The PDK used here is ASAP7 with modified .lib files: the timing, capacitance and power values were changed, while the .lef, .gds and wire RC files are unchanged. All results below are for the modified .lib, and differ from what the original PDK gives.

File: config.mk
export PLATFORM = asap7
export DESIGN_NAME = timer_ctrl
export DESIGN_NICKNAME = d
export VERILOG_FILES = /design/src/rtl/timer_ctrl.sv
export SDC_FILE = /design/constraint.sdc
export NUM_CORES = 1
export LEC_CHECK = 0
export BUFFER_PORTS_ARGS = -buffer_cell BUFx4_ASAP7_75t_R
export CAP_MARGIN = 20
export CORE_ASPECT_RATIO = 1.2
export CORE_MARGIN = 3
export CORE_UTILIZATION = 49
export CORNER = WC
export CTS_BUF_LIST = BUFx4_ASAP7_75t_R BUFx8_ASAP7_75t_R
export CTS_CLUSTER_DIAMETER = 15
export DETAILED_ROUTE_END_ITERATION = 6
export GPL_ROUTABILITY_DRIVEN = 0
export PLACE_DENSITY = 0.8
export SYNTH_ARGS = -nofsm -noshare
export SYNTH_HDL_FRONTEND = slang
export SYNTH_SLANG_ARGS = --single-unit
export WC_NLDM_LIB_FILES = /design/modified/asap7sc7p5t_AO_RVT_SS_nldm_211120.lib /design/modified/asap7sc7p5t_INVBUF_RVT_SS_nldm_220122.lib /design/modified/asap7sc7p5t_OA_RVT_SS_nldm_211120.lib /design/modified/asap7sc7p5t_SIMPLE_RVT_SS_nldm_211120.lib /design/modified/asap7sc7p5t_SEQ_RVT_SS_nldm_220123.lib
File: constraint.sdc
# times in ps, capacitances in fF
create_clock -name CK -period 2980 [get_ports CK]
set_input_delay 894 -clock CK [delete_from_list [all_inputs] [get_ports CK]]
set_output_delay 894 -clock CK [all_outputs]
set_load 1 [all_outputs]
File: src/rtl/timer_ctrl.sv
// Programmable interval timer sequencer for a chain of NDIG 4-bit counter digits.
// Provides start/pause/resume/stop control, one-shot/periodic modes, carry enables and a done pulse.
module timer_ctrl #(
  parameter  int unsigned NDIG = 4,
  localparam int unsigned W    = 4 * NDIG
) (
  input  logic            CK,
  input  logic            R,
  input  logic            load,
  input  logic [W-1:0]    limit,
  input  logic            mode,
  input  logic            start,
  input  logic            stop,
  output logic [W-1:0]    Cuenta,
  output logic [NDIG-1:0] Enext,
  output logic            busy,
  output logic            done,
  output logic [1:0]      estado
);

  typedef enum logic [1:0] {
    ST_IDLE  = 2'd0,
    ST_RUN   = 2'd1,
    ST_PAUSE = 2'd2
  } state_t;

  state_t          r_state, w_state_nxt;
  logic [W-1:0]    r_cuenta, w_cuenta_nxt;
  logic [W-1:0]    r_lim, w_lim_nxt;
  logic            r_busy, w_busy_nxt;
  logic            r_done, w_done_nxt;
  logic [NDIG-1:0] w_enext;
  logic [NDIG:0]   w_cin;
  logic            w_chain;
  logic [W-1:0]    w_inc;

  // Carry enables: digit i rolls over into i+1 when digits 0..i are all F while running.
  always_comb begin
    w_enext = '0;
    w_chain = (r_state == ST_RUN);
    for (int i = 0; i < int'(NDIG); i++) begin
      w_chain    = w_chain && (r_cuenta[4*i +: 4] == 4'hF);
      w_enext[i] = w_chain;
    end
  end

  // Digit-wise increment: digit 0 always steps, digit i steps on the carry from digit i-1.
  always_comb begin
    w_cin = {w_enext, 1'b1};
    w_inc = r_cuenta;
    for (int i = 0; i < int'(NDIG); i++) begin
      if (w_cin[i]) begin
        w_inc[4*i +: 4] = r_cuenta[4*i +: 4] + 4'd1;
      end
    end
  end

  // Next-state and registered-output logic; priority stop > start > load.
  always_comb begin
    w_state_nxt  = r_state;
    w_cuenta_nxt = r_cuenta;
    w_lim_nxt    = r_lim;
    w_busy_nxt   = r_busy;
    w_done_nxt   = 1'b0;
    case (r_state)
      ST_IDLE: begin
        if (start) begin
          w_state_nxt  = ST_RUN;
          w_cuenta_nxt = '0;
          w_busy_nxt   = 1'b1;
        end else if (load) begin
          w_lim_nxt = limit;
        end
      end
      ST_RUN: begin
        if (stop) begin
          w_state_nxt = ST_PAUSE;
        end else if (r_cuenta == r_lim) begin
          w_done_nxt = 1'b1;
          if (mode) begin
            w_cuenta_nxt = '0;
          end else begin
            w_state_nxt = ST_IDLE;
            w_busy_nxt  = 1'b0;
          end
        end else begin
          w_cuenta_nxt = w_inc;
        end
      end
      ST_PAUSE: begin
        if (stop) begin
          w_state_nxt  = ST_IDLE;
          w_cuenta_nxt = '0;
          w_busy_nxt   = 1'b0;
        end else if (start) begin
          w_state_nxt = ST_RUN;
        end
      end
      default: begin
        w_state_nxt = ST_IDLE;
        w_busy_nxt  = 1'b0;
      end
    endcase
  end

  always_ff @(posedge CK) begin
    if (R) begin
      r_state  <= ST_IDLE;
      r_cuenta <= '0;
      r_lim    <= '0;
      r_busy   <= 1'b0;
      r_done   <= 1'b0;
    end else begin
      r_state  <= w_state_nxt;
      r_cuenta <= w_cuenta_nxt;
      r_lim    <= w_lim_nxt;
      r_busy   <= w_busy_nxt;
      r_done   <= w_done_nxt;
    end
  end

  assign Cuenta = r_cuenta;
  assign Enext  = w_enext;
  assign busy   = r_busy;
  assign done   = r_done;
  assign estado = r_state;

endmodule

File: asap7_excerpts/config.mk
# From asap7/config.mk (excerpt)
# The design's config.mk overrides what is set with ?=.
export DONT_USE_CELLS          = *x1p*_ASAP7* *xp*_ASAP7*
export DONT_USE_CELLS          += SDF* ICG*
export PLACE_DENSITY ?= 0.60
export MIN_ROUTING_LAYER       ?= M2
export MIN_CLK_ROUTING_LAYER   ?= M4
export MAX_ROUTING_LAYER       ?= M7
File: asap7_excerpts/tech.lef
# From asap7/lef/asap7_tech_1x_201209.lef (excerpt)
LAYER M2
  TYPE ROUTING ;
  DIRECTION HORIZONTAL ;
  WIDTH 0.018 ;
  PITCH 0.045 0.036 ;
END M2
LAYER M3
  TYPE ROUTING ;
  DIRECTION VERTICAL ;
  PITCH 0.036 ;
  WIDTH 0.018 ;
END M3
LAYER M4
  TYPE ROUTING ;
  DIRECTION HORIZONTAL ;
  PITCH 0.048 ;
  WIDTH 0.024 ;
END M4
LAYER M5
  TYPE ROUTING ;
  DIRECTION VERTICAL ;
  PITCH 0.048 ;
  WIDTH 0.024 ;
END M5
LAYER M6
  TYPE ROUTING ;
  DIRECTION HORIZONTAL ;
  PITCH 0.064 ;
  WIDTH 0.032 ;
END M6
LAYER M7
  TYPE ROUTING ;
  DIRECTION VERTICAL ;
  PITCH 0.064 ;
  WIDTH 0.032 ;
  TYPE ROUTING ;
  DIRECTION VERTICAL ;
END M7
# From asap7/lef/asap7sc7p5t_28_R_1x_220121a.lef (excerpt)
SITE asap7sc7p5t
  CLASS CORE ;
  SIZE 0.054 BY 0.270 ;
END asap7sc7p5t
File: asap7_excerpts/setRC.tcl
# From asap7/setRC.tcl (excerpt)
# kohm/um and fF/um, for estimates until the routed wires are extracted.
set_layer_rc -layer M2 -resistance 4.62311E-02 -capacitance 1.84542E-01
set_layer_rc -layer M3 -resistance 3.63251E-02 -capacitance 1.53955E-01
set_layer_rc -layer M4 -resistance 2.03083E-02 -capacitance 1.89434E-01
set_layer_rc -layer M5 -resistance 1.93005E-02 -capacitance 1.71593E-01
set_layer_rc -layer M6 -resistance 1.18619E-02 -capacitance 1.76146E-01
set_layer_rc -layer M7 -resistance 1.25311E-02 -capacitance 1.47030E-01
set_wire_rc -signal -resistance 3.23151E-02 -capacitance 1.73323E-01
set_wire_rc -clock -resistance 5.13971E-02 -capacitance 1.44549E-01
File: asap7_excerpts/modified/cells.lib
/* modified .lib (not the original values) */
/* Excerpt of the modified library that the flow read. It holds, for a selection of cell families,
   the type with the most instances after synthesis of run 1. It also covers part of the worst setup
   path after synthesis of run 1. Delay tables are given for some arcs of that path, cut to the rows
   and columns near its slews and loads. Further tables are examples, with their first few index
   points only. All files have the units and conditions of the first. Everything else is left out.
   */
/* /design/modified/asap7sc7p5t_AO_RVT_SS_nldm_211120.lib (modified) */
library (asap7sc7p5t_AO_RVT_SS_nldm_211120) {
  delay_model : table_lookup;
  capacitive_load_unit (1,ff);
  leakage_power_unit : "1pW";
  time_unit : "1ps";
  voltage_unit : "1V";
  nom_voltage : 0.63;
  lu_table_template (delay_template_7x7_x1) {
    variable_1 : input_net_transition;
    variable_2 : total_output_net_capacitance;
  }
  cell (AO21x1_ASAP7_75t_R) {
    area : 0.08748;
    leakage_power () {
      value : 1898.73;
    }
    pin (Y) {
      direction : output;
      function : "(A1 * A2) + (B)";
      timing () {
        related_pin : "A1";
        timing_sense : positive_unate;
        timing_type : combinational;
        cell_rise (delay_template_7x7_x1) {
          index_1 ("5, 10, 20");
          index_2 ("0.72, 1.44");
          values ( \
            "42.6829, 51.7655", \
            "44.8671, 53.9551", \
            "49.0917, 58.1204" \
          );
        }
      }
    }
    pin (A1) {
      direction : input;
      capacitance : 0.509361;
    }
    pin (A2) {
      direction : input;
      capacitance : 0.522969;
    }
    pin (B) {
      direction : input;
      capacitance : 0.52385;
    }
  }
}
/* /design/modified/asap7sc7p5t_INVBUF_RVT_SS_nldm_220122.lib (modified) */
library (asap7sc7p5t_INVBUF_RVT_SS_nldm_211120) {
  lu_table_template (delay_template_7x7_x1) {
    variable_1 : input_net_transition;
    variable_2 : total_output_net_capacitance;
  }
  power_lut_template (power_template_7x7_x1) {
    variable_1 : input_transition_time;
    variable_2 : total_output_net_capacitance;
  }
  cell (BUFx2_ASAP7_75t_R) {
    area : 0.0729;
    leakage_power () {
      value : 3545.49;
    }
    pin (Y) {
      direction : output;
      function : "A";
      timing () {
        related_pin : "A";
        timing_sense : positive_unate;
        timing_type : combinational;
        cell_rise (delay_template_7x7_x1) {
          index_1 ("20, 40");
          index_2 ("1.44, 2.88");
          values ( \
            "52.3197, 61.5482", \
            "64.2285, 73.4928" \
          );
        }
      }
      internal_power () {
        related_pin : "A";
        rise_power (power_template_7x7_x1) {
          index_1 ("5, 10, 20");
          index_2 ("1.44, 2.88");
          values ( \
            "0.0931151, 0.0973563", \
            "0.0918279, 0.0959269", \
            "0.0889957, 0.0924691" \
          );
        }
      }
    }
    pin (A) {
      direction : input;
      capacitance : 0.53689;
    }
  }
  cell (INVx1_ASAP7_75t_R) {
    area : 0.04374;
    leakage_power () {
      value : 742.516;
    }
    pin (Y) {
      direction : output;
      function : "!A";
      timing () {
        related_pin : "A";
        timing_sense : negative_unate;
        timing_type : combinational;
        cell_rise (delay_template_7x7_x1) {
          index_1 ("5, 10, 20");
          index_2 ("0.72, 1.44, 2.88");
          values ( \
            "11.2277, 16.5243, 26.9829", \
            "13.2272, 18.5604, 29.0309", \
            "17.1873, 22.6325, 33.1266" \
          );
        }
      }
    }
    pin (A) {
      direction : input;
      capacitance : 0.457225;
    }
  }
}
/* /design/modified/asap7sc7p5t_OA_RVT_SS_nldm_211120.lib (modified) */
library (asap7sc7p5t_OA_RVT_SS_nldm_211120) {
  lu_table_template (delay_template_7x7_x1) {
    variable_1 : input_net_transition;
    variable_2 : total_output_net_capacitance;
  }
  cell (OA211x2_ASAP7_75t_R) {
    area : 0.11664;
    leakage_power () {
      value : 4489.44;
    }
    pin (Y) {
      direction : output;
      function : "(A1 * B * C) + (A2 * B * C)";
      timing () {
        related_pin : "A1";
        timing_sense : positive_unate;
        timing_type : combinational;
        cell_rise (delay_template_7x7_x1) {
          index_1 ("5, 10");
          index_2 ("1.44, 2.88, 5.76");
          values ( \
            "58.2642, 68.3119, 85.131", \
            "60.401, 70.424, 87.2635" \
          );
        }
      }
    }
    pin (A1) {
      direction : input;
      capacitance : 0.316763;
    }
    pin (A2) {
      direction : input;
      capacitance : 0.336982;
    }
    pin (B) {
      direction : input;
      capacitance : 0.255459;
    }
    pin (C) {
      direction : input;
      capacitance : 0.262609;
    }
  }
}
/* /design/modified/asap7sc7p5t_SIMPLE_RVT_SS_nldm_211120.lib (modified) */
library (asap7sc7p5t_SIMPLE_RVT_SS_nldm_211120) {
  lu_table_template (delay_template_7x7_x1) {
    variable_1 : input_net_transition;
    variable_2 : total_output_net_capacitance;
  }
  power_lut_template (power_template_7x7_x1) {
    variable_1 : input_transition_time;
    variable_2 : total_output_net_capacitance;
  }
  cell (AND2x2_ASAP7_75t_R) {
    area : 0.08748;
    leakage_power () {
      value : 4833.1;
    }
    pin (Y) {
      direction : output;
      function : "(A * B)";
      timing () {
        related_pin : "A";
        timing_sense : positive_unate;
        timing_type : combinational;
        cell_rise (delay_template_7x7_x1) {
          index_1 ("5, 10");
          index_2 ("1.44, 2.88, 5.76");
          values ( \
            "49.5803, 59.5217, 77.0315", \
            "52.0788, 62.0153, 79.5373" \
          );
        }
      }
    }
    pin (A) {
      direction : input;
      capacitance : 0.353522;
    }
    pin (B) {
      direction : input;
      capacitance : 0.387407;
    }
  }
  cell (NAND2x1_ASAP7_75t_R) {
    area : 0.08748;
    leakage_power () {
      value : 2172.39;
    }
    pin (Y) {
      direction : output;
      function : "(!A) + (!B)";
      timing () {
        related_pin : "A";
        timing_sense : negative_unate;
        timing_type : combinational;
        cell_rise (delay_template_7x7_x1) {
          index_1 ("5, 10");
          index_2 ("0.72, 1.44, 2.88");
          values ( \
            "26.2674, 34.5964, 50.9035", \
            "29.1527, 37.5532, 53.928" \
          );
        }
      }
    }
    pin (A) {
      direction : input;
      capacitance : 0.749168;
    }
    pin (B) {
      direction : input;
      capacitance : 0.7488;
    }
  }
  cell (NOR2x1_ASAP7_75t_R) {
    area : 0.08748;
    leakage_power () {
      value : 2705.06;
    }
    pin (Y) {
      direction : output;
      function : "(!A * !B)";
      timing () {
        related_pin : "B";
        timing_sense : negative_unate;
        timing_type : combinational;
        cell_rise (delay_template_7x7_x1) {
          index_1 ("20, 40, 80");
          index_2 ("0.72, 1.44");
          values ( \
            "21.4679, 27.6212", \
            "26.6412, 34.9205", \
            "33.0412, 43.9304" \
          );
        }
      }
    }
    pin (A) {
      direction : input;
      capacitance : 0.714556;
    }
    pin (B) {
      direction : input;
      capacitance : 0.726297;
    }
  }
  cell (OR4x1_ASAP7_75t_R) {
    area : 0.10206;
    leakage_power () {
      value : 1074.27;
    }
    pin (Y) {
      direction : output;
      function : "(A) + (B) + (C) + (D)";
      timing () {
        related_pin : "A";
        timing_sense : positive_unate;
        timing_type : combinational;
        cell_fall (delay_template_7x7_x1) {
          index_1 ("40, 80, 160");
          index_2 ("0.72, 1.44, 2.88");
          values ( \
            "92.1546, 102.288, 118.527", \
            "108.294, 118.675, 135.174", \
            "131.072, 141.615, 158.641" \
          );
        }
      }
      timing () {
        related_pin : "C";
        timing_sense : positive_unate;
        timing_type : combinational;
        cell_fall (delay_template_7x7_x1) {
          index_1 ("40, 80, 160");
          index_2 ("1.44, 2.88");
          values ( \
            "110.22, 126.498", \
            "120.702, 137.073", \
            "135.496, 152.729" \
          );
        }
      }
      timing () {
        related_pin : "D";
        timing_sense : positive_unate;
        timing_type : combinational;
        cell_fall (delay_template_7x7_x1) {
          index_1 ("20, 40, 80, 160");
          index_2 ("0.72, 1.44, 2.88");
          values ( \
            "96.1251, 106.297, 122.55", \
            "101.256, 111.44, 127.68", \
            "110.082, 120.395, 136.695", \
            "121.11, 131.947, 148.975" \
          );
        }
      }
    }
    pin (A) {
      direction : input;
      capacitance : 0.548448;
    }
    pin (B) {
      direction : input;
      capacitance : 0.504781;
    }
    pin (C) {
      direction : input;
      capacitance : 0.500794;
    }
    pin (D) {
      direction : input;
      capacitance : 0.519697;
    }
  }
  cell (XOR2x2_ASAP7_75t_R) {
    area : 0.16038;
    leakage_power () {
      value : 5661.43;
    }
    pin (Y) {
      direction : output;
      function : "(A * !B) + (!A * B)";
      timing () {
        related_pin : "A";
        timing_sense : positive_unate;
        timing_type : combinational;
        when : "!B";
        cell_rise (delay_template_7x7_x1) {
          index_1 ("5, 10");
          index_2 ("1.44, 2.88");
          values ( \
            "37.2561, 44.1423", \
            "38.8989, 45.7703" \
          );
        }
      }
      internal_power () {
        related_pin : "B";
        when : "!A";
        rise_power (power_template_7x7_x1) {
          index_1 ("5, 10, 20");
          index_2 ("1.44, 2.88");
          values ( \
            "0.144014, 0.148419", \
            "0.14313, 0.147357", \
            "0.141935, 0.145994" \
          );
        }
      }
    }
    pin (A) {
      direction : input;
      capacitance : 0.838782;
    }
    pin (B) {
      direction : input;
      capacitance : 0.892144;
    }
  }
}
/* /design/modified/asap7sc7p5t_SEQ_RVT_SS_nldm_220123.lib (modified) */
library (asap7sc7p5t_SEQ_RVT_SS_nldm_220123) {
  lu_table_template (delay_template_7x7) {
    variable_1 : input_net_transition;
    variable_2 : total_output_net_capacitance;
  }
  power_lut_template (passive_power_template_7x1) {
    variable_1 : input_transition_time;
  }
  cell (DFFHQNx1_ASAP7_75t_R) {
    area : 0.2916;
    leakage_power () {
      value : 5950.17;
    }
    pin (QN) {
      direction : output;
      function : "IQN";
      timing () {
        related_pin : "CLK";
        timing_sense : non_unate;
        timing_type : rising_edge;
        cell_fall (delay_template_7x7) {
          index_1 ("5, 10");
          index_2 ("2.88, 5.76");
          values ( \
            "151.753, 183.74", \
            "154.814, 186.809" \
          );
        }
      }
    }
    pin (CLK) {
      direction : input;
      capacitance : 0.410907;
      internal_power () {
        when : "(!D * !QN)";
        fall_power (passive_power_template_7x1) {
          index_1 ("5, 10");
          values ( \
            "0.437763, 0.435723" \
          );
        }
      }
    }
    pin (D) {
      direction : input;
      capacitance : 0.482748;
    }
    ff (IQN,IQNN) {
      clocked_on : "CLK";
      next_state : "!D";
    }
  }
}
(results with the modified .lib)
### Cells and area after synthesis of run 1, for the excerpt's cell types

Instances and area
* DFFHQNx1: number 36, area of all instances 10.498 um^2
* BUFx2: number 32, area of all instances 2.333 um^2
* INVx1: number 27, area of all instances 1.181 um^2
* NAND2x1: number 23, area of all instances 2.012 um^2
* OA211x2: number 19, area of all instances 2.216 um^2
* XOR2x2: number 16, area of all instances 2.566 um^2
* OR4x1: number 15, area of all instances 1.531 um^2
* AO21x1: number 12, area of all instances 1.050 um^2
* NOR2x1: number 9, area of all instances 0.787 um^2
* AND2x2: number 5, area of all instances 0.437 um^2
* types not in the excerpt (12): number 54, area of all instances 5.978 um^2
* total: number 248, area of all instances 30.589 um^2

### Slew, load and delay along the worst setup path after synthesis of run 1

No wires, ideal clock.

* kind: flip-flop to output port
* launch clock arrival: 0.0 ps

Arcs
* DFFHQNx1: arc CLK->QN, transitions rise->fall, input slew 0.0 ps, load 4.30 fF, arc delay 164.4 ps
* OR4x1: arc A->Y, transitions fall->fall, input slew 114.4 ps, load 2.41 fF, arc delay 139.8 ps
* OR4x1: arc C->Y, transitions fall->fall, input slew 67.0 ps, load 2.44 fF, arc delay 128.6 ps
* OR4x1: arc C->Y, transitions fall->fall, input slew 67.0 ps, load 2.67 fF, arc delay 131.3 ps
* OR4x1: arc D->Y, transitions fall->fall, input slew 69.9 ps, load 1.98 fF, arc delay 124.2 ps
* NOR2x1: arc B->Y, transitions fall->rise, input slew 59.2 ps, load 0.54 fF, arc delay 27.3 ps
* BUFx2: arc A->Y, transitions rise->rise, input slew 35.9 ps, load 1.00 fF, arc delay 59.0 ps

* data arrival time: 774.7 ps
* data required time: 2086.0 ps
* setup slack: 1311.3 ps

(results with the modified .lib)
==> results of run 1 <==
cells by family after synthesis:
kind of cell,share of synthesized area
AO/OA/AOI/OAI,0.217
AND/OR/NAND/NOR,0.241
buffers and inverters,0.115
XOR/XNOR,0.0839
flip-flops,0.343
synth_stat cells, drive strengths merged:
master   n
AO31     1
AND4     1
INV     27
NOR2     9
OA21     5
OR5      4
BUF     32
OR4     15
AO32     3
AOI21    9
DFFHQN  36
NAND2   23
AND3     4
OAI21    3
AOI211   5
OR3      9
OA211   19
AO21    12
AND5     1
XOR2    16
OR2      9
AND2     5
through the flow:
step / power [mW] / area, µm² / utilization / hold WS [ps]
2_1_floorplan: 0.0170 / 30.6 / - / 170
3_3_place_gp: 0.0178 / 34.7 / 0.578 / 171
3_5_place_dp: 0.0178 / 34.7 / 0.578 / 171
4_1_cts: 0.0237 / 35.6 / 0.592 / 173
5_1_grt: 0.0244 / 35.6 / 0.592 / 177
6_report: 0.0236 / 35.6 / 0.592 / 171
cell type report:
class                      instances  share of cell area
clock buffer                       7              0.0242
tap                               62              0.0508
sequential                        36               0.295
timing repair buffer              46               0.131
inverter                          27              0.0332
multi-input combinational        153               0.466
where the power goes:
| group | leakage, nW | total [mW] | internal (mW) | switching (mW) |
|---|---|---|---|---|
| sequential | 178 | 0.0121 | 0.0115 | 0.000437 |
| clock | 27.9 | 0.00622 | 0.00280 | 0.00340 |
| combinational | 629 | 0.00529 | 0.00225 | 0.00241 |
worst max-delay path: cells and delay by family (launching register included):
kind | cells | cell delay (ps)
and+or+nand+nor | 5 | 600
DFF | 1 | 204
buffers and inverters | 1 | 75
metal layers:
metal | part of all wire | wire length [µm] | vias up
M1 | - | - | 873
M2 | 0.35 | 235 | 1149
M3 | 0.46 | 303 | 126
M4 | 0.13 | 83 | 33
M5 | 0.062 | 41 | 0
M6 | 0 | 0 | 0
M7 | 0 | 0 | -
layout by cell type (no fill, tap or decap):
cell      netlist  layout
AND2x2          5       5
AND5x1          1       1
AND3x1          4       4
OR5x1           4       4
AOI21x1         9       9
OR4x1          15      15
OR3x1           9       9
OA211x2        19      19
AO32x1          3       3
XOR2x2         16      16
INVx1          27      27
AND4x1          1       1
BUFx8           0       2
NAND2x1        23      23
OAI21x1         3       3
AO31x2          1       1
OA21x2          5       5
OR2x2           9       9
BUFx2          32       1
NOR2x1          9       9
BUFx4           0      50
AOI211x1        5       5
DFFHQNx1       36      36
AO21x1         12      12
registers in the layout (all words and copies together), names as in the netlist:
name / cells
estado: 2
Cuenta: 16
done: 1
busy: 1
r_lim: 16
final timing paths:
path	from	end	slack [ps]	cells after the start
worst max-delay path	Cuenta[0]	Enext[3]	1056	6
worst min-delay path	busy	busy	171	2
worst max register to register	Cuenta[0]	Cuenta[15]	1962	7
worst min register to register	busy	busy	171	2
==> impl_metrics.yaml, run 1 <==
cells_and_area:
  nets: 291
  syn2layout_area_growth_pct: 16.3
  layout.cells.non_filler: 331
  regArea_um2: 10.5
  multi_input_area_um2: 16.6
  fillers: 323
  drive_gt1_frac: 0.401
  diodes: 0
place:
  numPortBuffers: 45
  dp_slack_ps: 1245
  dp.cells: 324
  dp_hpwl_um: 535
global_route:
  grt_pass1_wl_mm: 1.05
  grt_use_m3: 0.0786
  grt_pass1_vias: 2045
  top_usage_layer: "M2"
  grt_start_max_net_pins: 31
  use_m2: 0.0820
  track_usage: 0.0415
  use_m4: 0.0232
  grt_remaining_overflow: 0
sta:
  worst_clock_skew_ps: 8.78
  maxSlewHeadroom: 0.173
  worst_pin_slew_ps: 265
  rsz0062_at_grt: "no"
  setup_viol_count_final: 0
  fmax_ghz: 0.520
  drv_slew: 0
  finalHoldViolCount: 0
  worst_slack_ps: 1056
  finalCriticalPeriod_ps: 1924
  finalSetupTns_ps: 0
  period_share: 0.645
synthesis:
  avgSynthCellArea_um2: 0.123
  yosysWarnings: 1
  synthesis.area_um2: 30.6
  synthCells: 248
  synthTopCellsByArea: "DFFHQNx1, XOR2x2, BUFx2, OA211x2, NAND2x1"
  synth_top_area_share: 0.343
  post_synth_num_cell_types: 22
  syn_nets: 270
  ys_seq_elements: 36
  synth_top_area_cell: "DFFHQNx1"
  synth-seq-area-share: 0.343
floorplan:
  fp.dieH_um: 14.7
  die_w_um: 13.2
  row_count: 31
  initial_core_util: 0.509
  core-area_um2: 60.1
  die-area_um2: 194
  num_io_pins: 46
clock_tree:
  cts_made_buffers: 5
  path_clk_slew_ps: 55
  hold_buffers: 0
  clock_path_buffers: 2
  clk_latency_ps: 148
  cts_tree: "built"
  clockRootBuffer: "BUFx4"
  cts_setup_buffers: 0
  cts.sinks: 36
  cts_resized: 0
  htreeDepth: 2
route:
  dr.pass1.iters: 4
  via_per_inst: 6.59
  vias: 2181
  drcViolationCount: 0
  drtAntennaViolNets: 0
  avgRoutedWirePerCell_um: 2.00
  finalWirelength_um: 663
  drt_iter0_markers: 109
worst_setup_path:
  path_max_fanout: 8
  crit_path_start_kind: "flip-flop"
  crit_top_cell: "OR4x1"
  worst-endpoint-required_ps: 2086
  slowest_stage: "DFFHQNx1"
  path_class: "flip-flop to primary output"
  endpoint_kind: "primary output"
  crit_chain: "OR4x1 > OR4x1 > OR4x1 > OR4x1 > NOR2x1 > BUFx4"
  arrival_ps: 1030
  critical_path.max_stage_delay_ps: 204
min_path:
  hold_path_class: "flip-flop to flip-flop"
pwr:
  p_per_area_nw_per_um2: 664
  cellLeakagePower_nw: 835
  ir_drop_v: 0.000184
run:
  cap_violations: 0
run_status:
  status: "completed"
(Power assumes the default switching activity.)
==> run 2: changes to the inputs <==
PLACE_DENSITY = 0.83   (was 0.8)
clock period = 1651 ps   (was 2980 ps; I/O delays follow)
(results with the modified .lib)
==> run 2 against run 1 <==
Utilization decreased by 0.29 points. Worst hold slack improved by 0.81 ps. Highest routed layer unchanged. Register-to-register slack got worse by 1300 ps. Critical endpoint unchanged.
==> impl_metrics.yaml, run 2 (synthesis gave the netlist of run 1 again) <==
worst_setup_path:
  critical_path.max_stage_delay_ps: 202
  crit_chain: "OR4x1 > OR4x1 > OR4x1 > OR4x1 > NOR2x1 > BUFx4"
  cp_top_family: "simple AND/OR/NAND/NOR gates"
  reg2reg_to: "Cuenta[15]"
  r2r_cells: 7
  rrSetupSlack_ps: 648
  reg2reg_from: "Cuenta[0]"
  slowest_stage: "DFFHQNx1"
  crit_top_cell: "OR4x1"
  endpoint_kind: "primary output"
  arrival_ps: 1024
  critical_path_buf_inv_count: 1
  crit_path_start_kind: "flip-flop"
  path_max_fanout: 8
  path_class: "flip-flop to primary output"
  worst-endpoint-required_ps: 1156
place:
  dp_hpwl_um: 551
  numPortBuffers: 45
run:
  cap_violations: 0
sta:
  finalSetupTns_ps: 0
  rsz0062_at_grt: "no"
  finalCriticalPeriod_ps: 1519
  maxSlewHeadroom: 0.183
  worst_clock_skew_ps: 8.73
  drv_slew: 0
  setup_viol_count_final: 0
  finalHoldViolCount: 0
  whs_ps: 172
  fmax_ghz: 0.658
  period_share: 0.920
  worst_pin_slew_ps: 262
min_path:
  hold_path_class: "flip-flop to flip-flop"
  hold_path_end: "busy"
  hold_depth: 2
  hold_start: "busy"
route:
  via_per_inst: 6.69
  vias: 2215
  avgRoutedWirePerCell_um: 2.02
  finalWirelength_um: 670
  drcViolationCount: 0
  drt_iter0_markers: 100
  drtAntennaViolNets: 0
  dr.pass1.iters: 3
pwr:
  p_per_area_nw_per_um2: 1150
  seq_power_share: 0.533
  combPwrFrac: 0.221
  ir_drop_v: 0.000272
  internal_power_uw: 28.2
  clkPwrFrac: 0.246
  cellLeakagePower_nw: 825
  p_sw_uw: 11.7
  switching_share: 0.287
clock_tree:
  clock_path_buffers: 2
  cts_made_buffers: 5
  clk_latency_ps: 149
  clockRootBuffer: "BUFx4"
  htreeDepth: 2
  cts_resized: 0
  cts_tree: "built"
  cts.sinks: 36
  cts_setup_buffers: 0
  path_clk_slew_ps: 56
  hold_buffers: 0
global_route:
  grt_pass1_wl_mm: 1.05
  grt_start_max_net_pins: 31
  grt_pass1_vias: 2056
  grt_remaining_overflow: 0
  track_usage: 0.0421
floorplan:
  die-area_um2: 194
  num_io_pins: 46
  core-area_um2: 60.1
  die_w_um: 13.2
  row_count: 31
  fp.dieH_um: 14.7
  initial_core_util: 0.509
run_status:
  status: "completed"
cells_and_area:
  diodes: 0
  fillers: 316
  regArea_um2: 10.5
  drive_gt1_frac: 0.401
  multi_input_area_um2: 16.6
  final_cell_mix: "BUFx4, DFFHQNx1, INVx1"
  final_common_cell: "BUFx4"
  nets: 291
  syn2layout_area_growth_pct: 15.8
run 2: changes by cell type in the layout (fill, tap and decap cells not counted), sizes merged:
| cell | delta |
|---|---|
| BUF | -2 |
| INV | +2 |
run 2: final cells by class:
cell class | count | share of cell area
clock inverter | 2 | 0.00494
timing repair buffer | 46 | 0.132
inverter | 27 | 0.0333
tap | 62 | 0.0510
multi-input combinational | 153 | 0.468
sequential | 36 | 0.296
clock buffer | 5 | 0.0144
run 2: through the flow:
stage / cell area, µm² / cells / utilization / worst slack, ps / total power [mW]
2_1_floorplan: 30.6 / 248 / - / 381 / 0.0302
3_3_place_gp: 34.7 / 324 / 0.578 / 331 / 0.0315
3_5_place_dp: 34.7 / 324 / 0.578 / 312 / 0.0316
4_1_cts: 35.4 / 331 / 0.589 / 134 / 0.0409
5_1_grt: 35.4 / 331 / 0.589 / 96.4 / 0.0420
6_report: 35.4 / 331 / 0.589 / 132 / 0.0408
run 2: tightest hold or removal path: stages, from the launching register on:
cell and delay [ps]:
DFFHQNx1 134, INVx1 22, AO32x1 64
run 2: worst max-delay path by stage:
stage	start	end	depth (start not counted)
2_1_floorplan	Cuenta[0]	Enext[3]	6
3_3_place_gp	Cuenta[0]	Enext[3]	6
3_5_place_dp	Cuenta[0]	Enext[3]	6
4_1_cts	Cuenta[0]	Enext[3]	6
5_1_grt	Cuenta[0]	Enext[3]	6
6_report	Cuenta[0]	Enext[3]	6
run 2: metal layers:
| layer | vias to the layer above | routed length, µm | GRT usage |
|---|---|---|---|
| M1 | 873 | - | - |
| M2 | 1170 | 233 | 0.0832 |
| M3 | 142 | 320 | 0.0831 |
| M4 | 30 | 76 | 0.0197 |
| M5 | 0 | 40 | 0.0190 |
| M6 | 0 | 0 | 0 |
| M7 | - | 0 | 0 |
run 2: power groups by stage:
stage / Sequential (mW) / Combinational [mW] / Clock (mW)
2_1_floorplan: 0.0224 / 0.00778 / 0
3_3_place_gp: 0.0225 / 0.00896 / 0
3_5_place_dp: 0.0225 / 0.00901 / 0
4_1_cts: 0.0217 / 0.00905 / 0.0101
5_1_grt: 0.0218 / 0.00951 / 0.0107
6_report: 0.0217 / 0.00901 / 0.0100
==> run 3: changes to the inputs <==
MAX_ROUTING_LAYER = M5   (was not set)
(results with the modified .lib)
==> run 3 against run 2 <==
Non-clock buffer count did not move. Register-to-register slack lost 16 ps. Cell count increased by 0.30%. Setup slack worse by 5.1 ps. Global-route usage rose by 1.3 points. Via count grew 1.0%. Die area is the same. Fmax is 0.34% lower. Critical endpoint unchanged. Highest routed layer unchanged.
==> impl_metrics.yaml, run 3 (synthesis gave the netlist of run 1 again) <==
run:
  cap_violations: 0
sta:
  setup_viol_count_final: 0
  maxSlewHeadroom: 0.197
  finalHoldViolCount: 0
  drv_slew: 0
  worst_pin_slew_ps: 257
  rsz0062_at_grt: "no"
  whs_ps: 172
  finalCriticalPeriod_ps: 1524
  fmax_ghz: 0.656
  period_share: 0.923
  finalSetupTns_ps: 0
  worst_clock_skew_ps: 8.77
place:
  placed_area_um2: 34.7
  numPortBuffers: 45
  dp_hpwl_um: 552
cells_and_area:
  final_util: 0.592
  final_cell_mix: "BUFx4, DFFHQNx1, INVx1"
  diodes: 0
  nets: 291
  syn2layout_area_growth_pct: 16.3
  design_area_um2: 35.6
  final_common_cell: "BUFx4"
  drive_gt1_frac: 0.400
route:
  wl_m2_um: 247
  avgRoutedWirePerCell_um: 2.05
  drt_iter0_markers: 103
  drtAntennaViolNets: 0
  wl_m3_um: 329
  via_per_inst: 6.74
  finalWirelength_um: 679
  dr.pass1.iters: 2
  vias: 2238
  drcViolationCount: 0
  routed-wl-m4_um: 66
floorplan:
  core-area_um2: 60.1
  num_io_pins: 46
  die-area_um2: 194
  initial_core_util: 0.509
  fp.dieH_um: 14.7
  die_w_um: 13.2
  row_count: 31
min_path:
  hold_start: "busy"
  hold_path_end: "busy"
  hold_path_class: "flip-flop to flip-flop"
  hold_depth: 2
worst_setup_path:
  reg2reg_from: "Cuenta[0]"
  arrival_ps: 1029
  worst-endpoint-required_ps: 1156
  rrSetupSlack_ps: 632
  path_max_fanout: 8
  endpoint_kind: "primary output"
  reg2reg_to: "Cuenta[15]"
  path_class: "flip-flop to primary output"
  r2r_cells: 7
  crit_path_start_kind: "flip-flop"
global_route:
  grt_remaining_overflow: 0
  track_usage: 0.0551
  grt_pass1_wl_mm: 1.06
  grt_pass1_vias: 2026
  grt_start_max_net_pins: 31
clock_tree:
  htreeDepth: 2
  clock_path_buffers: 2
  cts_resized: 0
  cts_setup_buffers: 0
  cts_made_buffers: 5
  path_clk_slew_ps: 57
  clockRootBuffer: "BUFx4"
  cts_tree: "built"
  clk_latency_ps: 149
  cts.sinks: 36
  hold_buffers: 0
run_status:
  status: "completed"
pwr:
  ir_drop_v: 0.000287
  p_per_area_nw_per_um2: 1170
  total_power_uw: 41.7
  cellLeakagePower_nw: 831
run 3: layout make-up:
cell class	instances	area, µm²
Multi-Input combinational cell	153	16.6
Timing Repair Buffer	46	4.67
Inverter	27	1.18
Tap cell	62	1.81
Fill cell	322	24.6
Clock inverter	2	0.146
Clock buffer	6	0.685
Sequential cell	36	10.5
run 3: report_power, final:
group | switching [mW] | internal [mW] | total [mW]
Sequential | 0.000774 | 0.0208 | 0.0217
Clock | 0.00651 | 0.00435 | 0.0109
Combinational | 0.00436 | 0.00406 | 0.00905
Total | 0.0116 | 0.0292 | 0.0417
run 3: stage by stage:
step / worst slack, ps / std cells
final: 127 / 332
after global routing: 97.8 / 332
after CTS: 134 / 332
after detailed placement: 314 / 324
after global placement: 331 / 324
after floorplan: 381 / 248
run 3: critical path, stage by stage, from the launching register on:
cell and delay [ps]:
DFFHQNx1 204, OR4x1 155, OR4x1 140, OR4x1 145, OR4x1 131, NOR2x1 30
BUFx4 74
run 3: how the worst max path moves through the flow:
stage              start        to  slack, ps  cells past startpoint
6_report       Cuenta[0]  Enext[3]        127                      6
5_1_grt        Cuenta[0]  Enext[3]         98                      6
4_1_cts        Cuenta[0]  Enext[3]        134                      6
3_5_place_dp   Cuenta[0]  Enext[3]        314                      6
3_3_place_gp   Cuenta[0]  Enext[3]        331                      6
2_1_floorplan  Cuenta[0]  Enext[3]        381                      6
run 3: routing by layer:
layer,global-route usage,part of all wire
M2,0.0856,0.36
M3,0.0858,0.48
M4,0.0169,0.097
M5,0.0171,0.052
M6,-,0
M7,-,0
